File: src/rtl/uart_rx_pkg.sv
// Shared types and helpers for the UART receive path.
package uart_rx_pkg;

    localparam int OVERSAMPLE_DEF = 16;
    localparam int MAX_DATA_DEF   = 8;

    typedef enum logic [2:0] {
        IDLE,
        START,
        DATA,
        PARITY,
        STOP
    } rx_state_e;

    // Data-field width selected by the 2-bit configuration code (0..3 => 5..8).
    function automatic logic [3:0] nbits(input logic [1:0] data_bits);
        return 4'd5 + {2'b00, data_bits};
    endfunction

endpackage

File: src/rtl/uart_bit_sync.sv
// Two-flop synchronizer for the asynchronous serial line; resets to idle (1).
module uart_bit_sync (
    input  logic pclk,
    input  logic areset,
    input  logic d,
    output logic q
);

    logic meta_q, meta_d;
    logic sync_q, sync_d;

    // Shift the raw line through two stages.
    always_comb begin
        meta_d = d;
        sync_d = meta_q;
    end

    // Synchronizer flops, held at line-idle level during reset.
    always_ff @(posedge pclk or negedge areset) begin
        if (!areset) begin
            meta_q <= 1'b1;
            sync_q <= 1'b1;
        end else begin
            meta_q <= meta_d;
            sync_q <= sync_d;
        end
    end

    assign q = sync_q;

endmodule

File: src/rtl/slave_rx_deserializer.sv
// UART receive stage: oversampled start detect, LSB-first shift of 5..8 data
// bits, optional parity, one or two stop bits, valid/ready byte output.
//
// state  | meaning
// IDLE   | waiting for a low line on a baud tick
// START  | confirming the start bit at mid-bit
// DATA   | sampling data bits every OVERSAMPLE ticks
// PARITY | sampling the parity bit
// STOP   | sampling stop bit(s), then frame complete
module slave_rx_deserializer
    import uart_rx_pkg::*;
#(
    parameter int OVERSAMPLE = OVERSAMPLE_DEF,
    parameter int MAX_DATA   = MAX_DATA_DEF
) (
    input  logic                pclk,
    input  logic                areset,
    input  logic                baud_tick,
    input  logic                rx,
    input  logic [1:0]          cfg_data_bits,
    input  logic                cfg_parity_en,
    input  logic                cfg_parity_odd,
    input  logic                cfg_stop2,
    output logic [MAX_DATA-1:0] rx_data,
    output logic                rx_valid,
    input  logic                rx_ready,
    output logic                parity_err,
    output logic                frame_err,
    output logic                overrun_err,
    output logic                busy
);

    localparam int TW = $clog2(OVERSAMPLE);
    localparam logic [TW-1:0] TICK_MID = TW'(OVERSAMPLE / 2 - 1);
    localparam logic [TW-1:0] TICK_END = TW'(OVERSAMPLE - 1);

    logic rx_sync;

    rx_state_e           state_q, state_d;
    logic [TW-1:0]       tick_q, tick_d;
    logic [3:0]          bit_q, bit_d;
    logic                stop_second_q, stop_second_d;
    logic [MAX_DATA-1:0] shift_q, shift_d;
    logic                perr_acc_q, perr_acc_d;
    logic                ferr_acc_q, ferr_acc_d;
    logic                done_q, done_d;

    logic [3:0]          nbits_q, nbits_d;
    logic                par_en_q, par_en_d;
    logic                par_odd_q, par_odd_d;
    logic                stop2_q, stop2_d;

    logic [MAX_DATA-1:0] rx_data_q, rx_data_d;
    logic                rx_valid_q, rx_valid_d;
    logic                parity_err_q, parity_err_d;
    logic                frame_err_q, frame_err_d;
    logic                overrun_q, overrun_d;

    uart_bit_sync u_sync (
        .pclk   (pclk),
        .areset (areset),
        .d      (rx),
        .q      (rx_sync)
    );

    // State register.
    always_ff @(posedge pclk or negedge areset) begin
        if (!areset) begin
            state_q <= IDLE;
        end else begin
            state_q <= state_d;
        end
    end

    // Counters, frame accumulators, latched config and output register.
    always_ff @(posedge pclk or negedge areset) begin
        if (!areset) begin
            tick_q        <= '0;
            bit_q         <= '0;
            stop_second_q <= 1'b0;
            shift_q       <= '0;
            perr_acc_q    <= 1'b0;
            ferr_acc_q    <= 1'b0;
            done_q        <= 1'b0;
            nbits_q       <= 4'd8;
            par_en_q      <= 1'b0;
            par_odd_q     <= 1'b0;
            stop2_q       <= 1'b0;
            rx_data_q     <= '0;
            rx_valid_q    <= 1'b0;
            parity_err_q  <= 1'b0;
            frame_err_q   <= 1'b0;
            overrun_q     <= 1'b0;
        end else begin
            tick_q        <= tick_d;
            bit_q         <= bit_d;
            stop_second_q <= stop_second_d;
            shift_q       <= shift_d;
            perr_acc_q    <= perr_acc_d;
            ferr_acc_q    <= ferr_acc_d;
            done_q        <= done_d;
            nbits_q       <= nbits_d;
            par_en_q      <= par_en_d;
            par_odd_q     <= par_odd_d;
            stop2_q       <= stop2_d;
            rx_data_q     <= rx_data_d;
            rx_valid_q    <= rx_valid_d;
            parity_err_q  <= parity_err_d;
            frame_err_q   <= frame_err_d;
            overrun_q     <= overrun_d;
        end
    end

    // Next-state and bit-level datapath; everything advances only on baud ticks.
    always_comb begin
        state_d       = state_q;
        tick_d        = tick_q;
        bit_d         = bit_q;
        stop_second_d = stop_second_q;
        shift_d       = shift_q;
        perr_acc_d    = perr_acc_q;
        ferr_acc_d    = ferr_acc_q;
        done_d        = 1'b0;
        nbits_d       = nbits_q;
        par_en_d      = par_en_q;
        par_odd_d     = par_odd_q;
        stop2_d       = stop2_q;

        if (baud_tick) begin
            case (state_q)
                IDLE: begin
                    if (!rx_sync) begin
                        state_d       = START;
                        tick_d        = '0;
                        bit_d         = '0;
                        stop_second_d = 1'b0;
                        shift_d       = '0;
                        perr_acc_d    = 1'b0;
                        ferr_acc_d    = 1'b0;
                        nbits_d       = nbits(cfg_data_bits);
                        par_en_d      = cfg_parity_en;
                        par_odd_d     = cfg_parity_odd;
                        stop2_d       = cfg_stop2;
                    end
                end
                START: begin
                    if (tick_q == TICK_MID) begin
                        tick_d = '0;
                        if (rx_sync) begin
                            state_d = IDLE;
                        end else begin
                            state_d = DATA;
                            bit_d   = '0;
                        end
                    end else begin
                        tick_d = tick_q + TW'(1);
                    end
                end
                DATA: begin
                    if (tick_q == TICK_END) begin
                        tick_d = '0;
                        for (int i = 0; i < MAX_DATA; i++) begin
                            if (bit_q == 4'(i)) begin
                                shift_d[i] = rx_sync;
                            end
                        end
                        if (bit_q == nbits_q - 4'd1) begin
                            state_d = par_en_q ? PARITY : STOP;
                        end else begin
                            bit_d = bit_q + 4'd1;
                        end
                    end else begin
                        tick_d = tick_q + TW'(1);
                    end
                end
                PARITY: begin
                    if (tick_q == TICK_END) begin
                        tick_d     = '0;
                        perr_acc_d = ((rx_sync ^ (^shift_q)) != par_odd_q);
                        state_d    = STOP;
                    end else begin
                        tick_d = tick_q + TW'(1);
                    end
                end
                STOP: begin
                    if (tick_q == TICK_END) begin
                        tick_d = '0;
                        if (!rx_sync) begin
                            ferr_acc_d = 1'b1;
                        end
                        if (stop2_q && !stop_second_q) begin
                            stop_second_d = 1'b1;
                        end else begin
                            state_d = IDLE;
                            done_d  = 1'b1;
                        end
                    end else begin
                        tick_d = tick_q + TW'(1);
                    end
                end
                default: state_d = IDLE;
            endcase
        end
    end

    // Output register: load a finished frame when empty or being drained, else flag overrun.
    always_comb begin
        rx_data_d    = rx_data_q;
        rx_valid_d   = rx_valid_q;
        parity_err_d = parity_err_q;
        frame_err_d  = frame_err_q;
        overrun_d    = 1'b0;

        if (rx_valid_q && rx_ready) begin
            rx_valid_d = 1'b0;
        end
        if (done_q) begin
            if (!rx_valid_q || rx_ready) begin
                rx_data_d    = shift_q;
                parity_err_d = perr_acc_q;
                frame_err_d  = ferr_acc_q;
                rx_valid_d   = 1'b1;
            end else begin
                overrun_d = 1'b1;
            end
        end
    end

    // FSM-derived outputs.
    always_comb begin
        busy = (state_q != IDLE);
    end

    assign rx_data     = rx_data_q;
    assign rx_valid    = rx_valid_q;
    assign parity_err  = parity_err_q;
    assign frame_err   = frame_err_q;
    assign overrun_err = overrun_q;

endmodule

File: config.mk
export PLATFORM = ihp-sg13g2
export DESIGN_NAME = slave_rx_deserializer
export DESIGN_NICKNAME = d
export VERILOG_FILES = /design/src/rtl/uart_rx_pkg.sv /design/src/rtl/uart_bit_sync.sv /design/src/rtl/slave_rx_deserializer.sv
export SDC_FILE = /design/constraint.sdc
export NUM_CORES = 1
export LEC_CHECK = 0
export BUFFER_PORTS_ARGS = -buffer_cell sg13g2_buf_2
export CAP_MARGIN = 20
export CORE_ASPECT_RATIO = 1.5
export CORE_MARGIN = 22
export CORE_UTILIZATION = 40
export CTS_BUF_LIST = sg13g2_buf_2 sg13g2_buf_4 sg13g2_buf_8
export DETAILED_ROUTE_END_ITERATION = 16
export SLEW_MARGIN = 15
export SYNTH_ARGS = -nofsm -noshare
export SYNTH_HDL_FRONTEND = slang
export SYNTH_HIERARCHICAL = 1
export SYNTH_SLANG_ARGS = --single-unit
File: constraint.sdc
create_clock -name pclk -period 1.55 [get_ports pclk]
set_input_delay 0.0775 -clock pclk [delete_from_list [all_inputs] [get_ports pclk]]
set_output_delay 0.0775 -clock pclk [all_outputs]
set_load 0.005 [all_outputs]
==> flow_summary.toml, run 1 <==
[status]
outcome = "completed"

[flow_run]
drv_cap = 0

[cts]
post-cts-setup-buffers = 0
cts_tree = "done"
clock_latency_ns = 0.23
cts_resized = 0
cts_root_buf = "buf_4"
cts_buffers = 9
clk_pin_slew_ns = 0.05
cts.sinks = 44
clock_path_buffers = 2
cts.htree.levels = 3

[setup_path]
cp.required_ns = 1.67
rrSetupSlack_ns = 0.14
crit_path_end_kind = "flop"
arrival_ns = 1.53
critPathMaxFanout = 7
rr_worst_depth = 6
r2r_end = "state_q[0]"
path_class = "reg -> reg"
r2r-start = "tick_q[0]"
setup.worst_path.start_class = "flop"

[pwr]
p_leak_nw = 357.7
power_density_nw_per_um2 = 800.3
ir_drop_mv = 7.084
finalPower_w = 0.003703

[floorplanning]
fp.dieH_um = 168.9
tap_cells = 0
fp.dieW_um = 127.2
io_pins = 23
initial_core_util_pct = 41.38
dieArea_um2 = 21480
rows = 32
core_area_um2 = 10040

[timing]
finalMaxSlewViolations = 0
hold_viol = 0
worst_pin_slew_ns = 0.2636
rsz0062_at_grt = "no"
setup_viol = 0
clock-skew-final_ns = 0.008888
fin_crit_sh_pct = 90.92
slew_headroom_pct = 89.49
period_minus_slack_ns = 1.409
fmax_mhz = 709.6
fin_tns_setup_ns = 0
drv_fanout = 0

[drt]
wl_metal3_mm = 2.773
post-route-drc-count = 0
wl_per_cell_um = 23.97
routedLengthmetal2_mm = 3.914
first_pass_iters = 4
drt_iter0_drc = 113
vias = 1825
via_per_inst = 6.250
highest_layer = "Metal4"
routed_wl_mm = 6.998
antenna_left = 0
wl_metal4_um = 310

[place]
io_buffers = 22
dpl_cell_area_um2 = 4442
place.detailed.hpwl_mm = 5.608
gp_congestion = 0.4765
dp_cells = 277

[layout]
final_cells = 292
drive_gt1_share_pct = 13.01
fin_util_pct = 46.06
synthToLayoutAreaGrowth_pct = 11.31
antenna_cells = 0
layout.nets = 300
design_area_um2 = 4627

[synth]
synth_top_area_share_pct = 51.86
synthCells = 240
synth_nets = 250
synth_top_cell_by_area = "dfrbpq_1"
ys_ff_latch = 44
ys_seq_area_share_pct = 51.86
netlist_area_um2 = 4157
synth.avg_cell_area_um2 = 17.32
ys_warn_count = 4
netlist_top_cells_area = "dfrbpq_1 52%, mux2_1 7.9%, o21ai_1 5.2%, xnor2_1 4.5%, a21oi_1 3.7%"
synthFlopType = "dfrbpq_1"
ys_types = 26

[global_route]
grt_pass1_vias = 1876
overflow = 0
grt_max_degree = 9
grt_pass1_wl_mm = 11.25
antenna_found_initial = 0
grt_usage_pct = 4.746

[worst_hold_path]
min_to = "par_odd_q"
hold_class = "in -> reg"
min-delay-start = "cfg_parity_odd"
hold_depth = 2
-- Yosys cell counts, types with 6 or more instances --
library cell / n
nor2_1: 12
nor2b_1: 10
a21oi_1: 17
mux2_1: 18
or2_1: 6
inv_1: 10
nand2_1: 20
nand2b_1: 13
nor4_1: 7
nand3_1: 6
o21ai_1: 24
xnor2_1: 13
dfrbpq_1: 44
and2_1: 8
-- power breakdown --
part | total [W] | internal, W | switching [W]
registers | 0.00212 | 0.00193 | 0.000189
clock network | 0.000466 | 0.000221 | 0.000245
logic | 0.00112 | 0.000512 | 0.000605
total | 0.00370 | 0.00266 | 0.00104
-- what timing repair did --
action	in CTS	in global routing
endpoints found under the setup margin	0	0
endpoints found under the hold margin	1	1
hold buffers	1	1
-- flip-flops by register name, summed over array words and instances, names as in the netlist, 3 cells and up --
| register | cells |
|---|---|
| bit_q | 4 |
| tick_q | 4 |
| state_q | 3 |
| nbits_q | 4 |
| rx_data | 8 |
| shift_q | 8 |
-- cell usage in the layout, fill, tap and decap left out --
cell	count
a21o_1	3
a21oi_1	17
a221oi_1	2
a22oi_1	4
and2_1	8
and3_1	2
and4_1	2
buf_1	19
buf_2	25
buf_4	9
dfrbpq_1	44
dlygate4sd3_1	2
inv_1	14
inv_2	2
mux2_1	18
nand2_1	20
nand2_2	1
nand2b_1	13
nand3_1	6
nand4_1	3
nor2_1	12
nor2b_1	10
nor2b_2	1
nor3_1	5
nor4_1	7
o21ai_1	24
or2_1	6
xnor2_1	13
-- area by class of cell --
type / count / area, um2
Fill cell: 608 / 5418
Sequential cell: 44 / 2156
Multi-Input combinational cell: 177 / 1853
Timing Repair Buffer: 46 / 397.4
Clock buffer: 9 / 130.6
Inverter: 12 / 68.95
Clock inverter: 4 / 21.77
-- metal layers --
layer   vias to the layer above  track usage (%)
Metal3                       50            6.808
Metal2                      800            12.82
Metal4                        0          0.06542
Metal5                        -                0
Metal1                      975                -
-- metrics by stage --
step                worst slack, ns  hold WS [ns]
detailed placement           0.1777        0.1842
finish                       0.1407       0.04245
global route               0.002517       0.01943
global placement             0.2267        0.1839
floorplan                    0.3366        0.1253
CTS                          0.1735      0.003991
-- worst max-delay path, stage by stage, from the launching register on --
cell	delay [ns]
dfrbpq_1	0.25
nand3_1	0.18
or2_1	0.14
a221oi_1	0.20
nand3_1	0.22
nor4_1	0.18
mux2_1	0.13
-- how the worst max path moves through the flow --
stage,startpoint,endpoint,slack [ns],cells past startpoint
2_1_floorplan,tick_q[0],state_q[0],0.34,6
3_3_place_gp,tick_q[0],state_q[0],0.23,6
3_5_place_dp,tick_q[0],state_q[0],0.18,6
4_1_cts,tick_q[0],state_q[0],0.17,6
5_1_grt,tick_q[0],state_q[2],0.003,6
6_report,tick_q[0],state_q[0],0.14,6
-- logic make-up (layout without fill, tap and decap cells) --
logic type	after synthesis	in the layout	share of synthesized area (%)
flops	44	44	51.86
xor+xnor	13	13	4.540
simple gates	96	96	20.56
mux	18	18	7.857
buf+inv	19	71	3.579
compound gates	50	50	11.61
Note: power is estimated with default switching activity, not from simulation.
==> run 2, diff against run 1 <==
--- a/config.mk
+++ b/config.mk
@@ -9,7 +9,7 @@
 export CAP_MARGIN = 20
 export CORE_ASPECT_RATIO = 1.5
 export CORE_MARGIN = 22
-export CORE_UTILIZATION = 40
+export CORE_UTILIZATION = 35
 export CTS_BUF_LIST = sg13g2_buf_2 sg13g2_buf_4 sg13g2_buf_8
 export DETAILED_ROUTE_END_ITERATION = 16
 export SLEW_MARGIN = 15
==> run 2 against run 1 <==
Cell count stayed put. Critical path type unchanged. Flip-flop and latch count stayed put. Wire length is essentially flat. Critical endpoint unchanged.
==> flow_summary.toml, run 2 (synthesized netlist as in run 1, its figures left out) <==
[drt]
first_pass_iters = 4
vias = 1786
wl_metal4_um = 290
wl_per_cell_um = 23.97
highest_layer = "Metal4"
routed_wl_mm = 6.999
post-route-drc-count = 0
wl_metal3_mm = 2.676
antenna_left = 0
via_per_inst = 6.116
routedLengthmetal2_mm = 4.032
drt_iter0_drc = 147

[cts]
cts_tree = "done"
cts.htree.levels = 3
clock_path_buffers = 2
cts_buffers = 9
clk_pin_slew_ns = 0.04
cts_resized = 0
clock_latency_ns = 0.23
cts.sinks = 44
cts_root_buf = "buf_4"

[flow_run]
drv_cap = 0

[place]
gp_congestion = 0.4740
io_buffers = 22
place.detailed.hpwl_mm = 5.471
dp_slack_ns = 0.1515
dp_cells = 275

[setup_path]
critPathMaxFanout = 7
cp.required_ns = 1.67
worst_path_max_delay_cell = "dfrbpq_1"
crit_path_end_kind = "flop"
crit_chain = "nand3_1 > or2_1 > a221oi_1 > nand3_1 > nor4_1 > mux2_1"
worst_path_most_repeated_cell = "nand3_1"
arrival_ns = 1.57
setup.worst_path.start_class = "flop"
path_class = "reg -> reg"
max_stage_delay_ns = 0.24

[layout]
layout.nets = 300
final_cell_mix = "44 x dfrbpq_1, 24 x o21ai_1, 23 x buf_2"
antenna_cells = 0
multi_input_area_um2 = 1853
fin_util_pct = 39.35
synthToLayoutAreaGrowth_pct = 11.22
layout_commonest_cell = "dfrbpq_1"
final_cells = 292
seq_area_um2 = 2156
fillers = 761
drive_gt1_share_pct = 12.33

[timing]
hold_viol = 0
setup_viol = 0
slew_headroom_pct = 90.03
finalMaxSlewViolations = 0
fin_crit_sh_pct = 93.99
fmax_mhz = 686.4
hold_slack_ns = 0.03422
period_minus_slack_ns = 1.457
drv_fanout = 0
clock-skew-final_ns = 0.004612
fin_ws_ns = 0.09320
worst_pin_slew_ns = 0.2500

[pwr]
p_sw_share_pct = 27.84
pwr-share-comb_pct = 30.2
switchingPower_w = 0.001029
p_int_w = 0.002666
power_density_nw_per_um2 = 799.2
ir_drop_mv = 5.799
p_seq_share_pct = 57.2
power_frac_clock_pct = 12.6
p_leak_nw = 460.8

[floorplanning]
core_area_um2 = 11750
rows = 35
tap_cells = 0
fp.dieW_um = 133.0
io_pins = 23
fp.dieH_um = 177.5
initial_core_util_pct = 35.38
dieArea_um2 = 23600

[global_route]
grt_pass1_vias = 1791
grt_pass1_wl_mm = 11.00
grt_usage_pct = 4.263
overflow = 0
antenna_found_initial = 0
grt_max_degree = 9

[status]
outcome = "completed"

[worst_hold_path]
hold_class = "in -> reg"
## run 2: worst paths after layout
check                               start  slack [ns]    endpoint  cells after the start
min in group asynchronous          areset        0.08  shift_q[3]                      1
max                             tick_q[0]        0.09  state_q[0]                      6
max in group asynchronous          areset        1.00   tick_q[0]                      3
min reg2reg                 u_sync/meta_q        0.20    u_sync/q                      0
max reg2reg                     tick_q[0]        0.09  state_q[0]                      6
min                        cfg_parity_odd        0.03   par_odd_q                      2
## run 2: final cells by class
cell class / count / area share (%)
clock inverters: 4 / 0.4710
inverters: 12 / 1.491
clock buffers: 9 / 2.826
multi-input cells: 177 / 40.07
repair buffers: 46 / 8.516
flip-flops and latches: 44 / 46.62
## run 2: metrics by stage
stage	instance area [um2]	TNS [ns]	total power, W
after floorplan	4157	0	0.002957
after CTS	4609	0	0.003708
after global routing	4623	-0.01868	0.003913
after global placement	4424	0	0.003218
final	4623	0	0.003695
after detailed placement	4424	0	0.003236
## run 2: layer usage
| layer | global-route usage [%] | vias up |
|---|---|---|
| Metal4 | 0.01996 | 0 |
| Metal1 | - | 968 |
| Metal2 | 12.03 | 765 |
| Metal5 | 0 | - |
| Metal3 | 5.814 | 53 |
## run 2: critical path: cells and delay by family (launching register included)
kind,cells,cell delay [ns]
DFF,1,0.24
and+or+nand+nor,4,0.76
muxes,1,0.14
AOI/OAI and AO/OA,1,0.20
## run 2: power groups by stage
stage	Combinational (W)	Sequential (W)	Clock (W)
floorplan	0.000892	0.00207	0
global placement	0.00109	0.00213	0
detailed placement	0.00110	0.00214	0
CTS	0.00111	0.00211	0.000484
global route	0.00125	0.00214	0.000522
finish	0.00112	0.00211	0.000465
## run 2: repair_timing
item,in CTS,in global routing
endpoints found under the setup margin,0,1
setup buffers,0,2
endpoints found under the hold margin,2,0
hold buffers,2,0
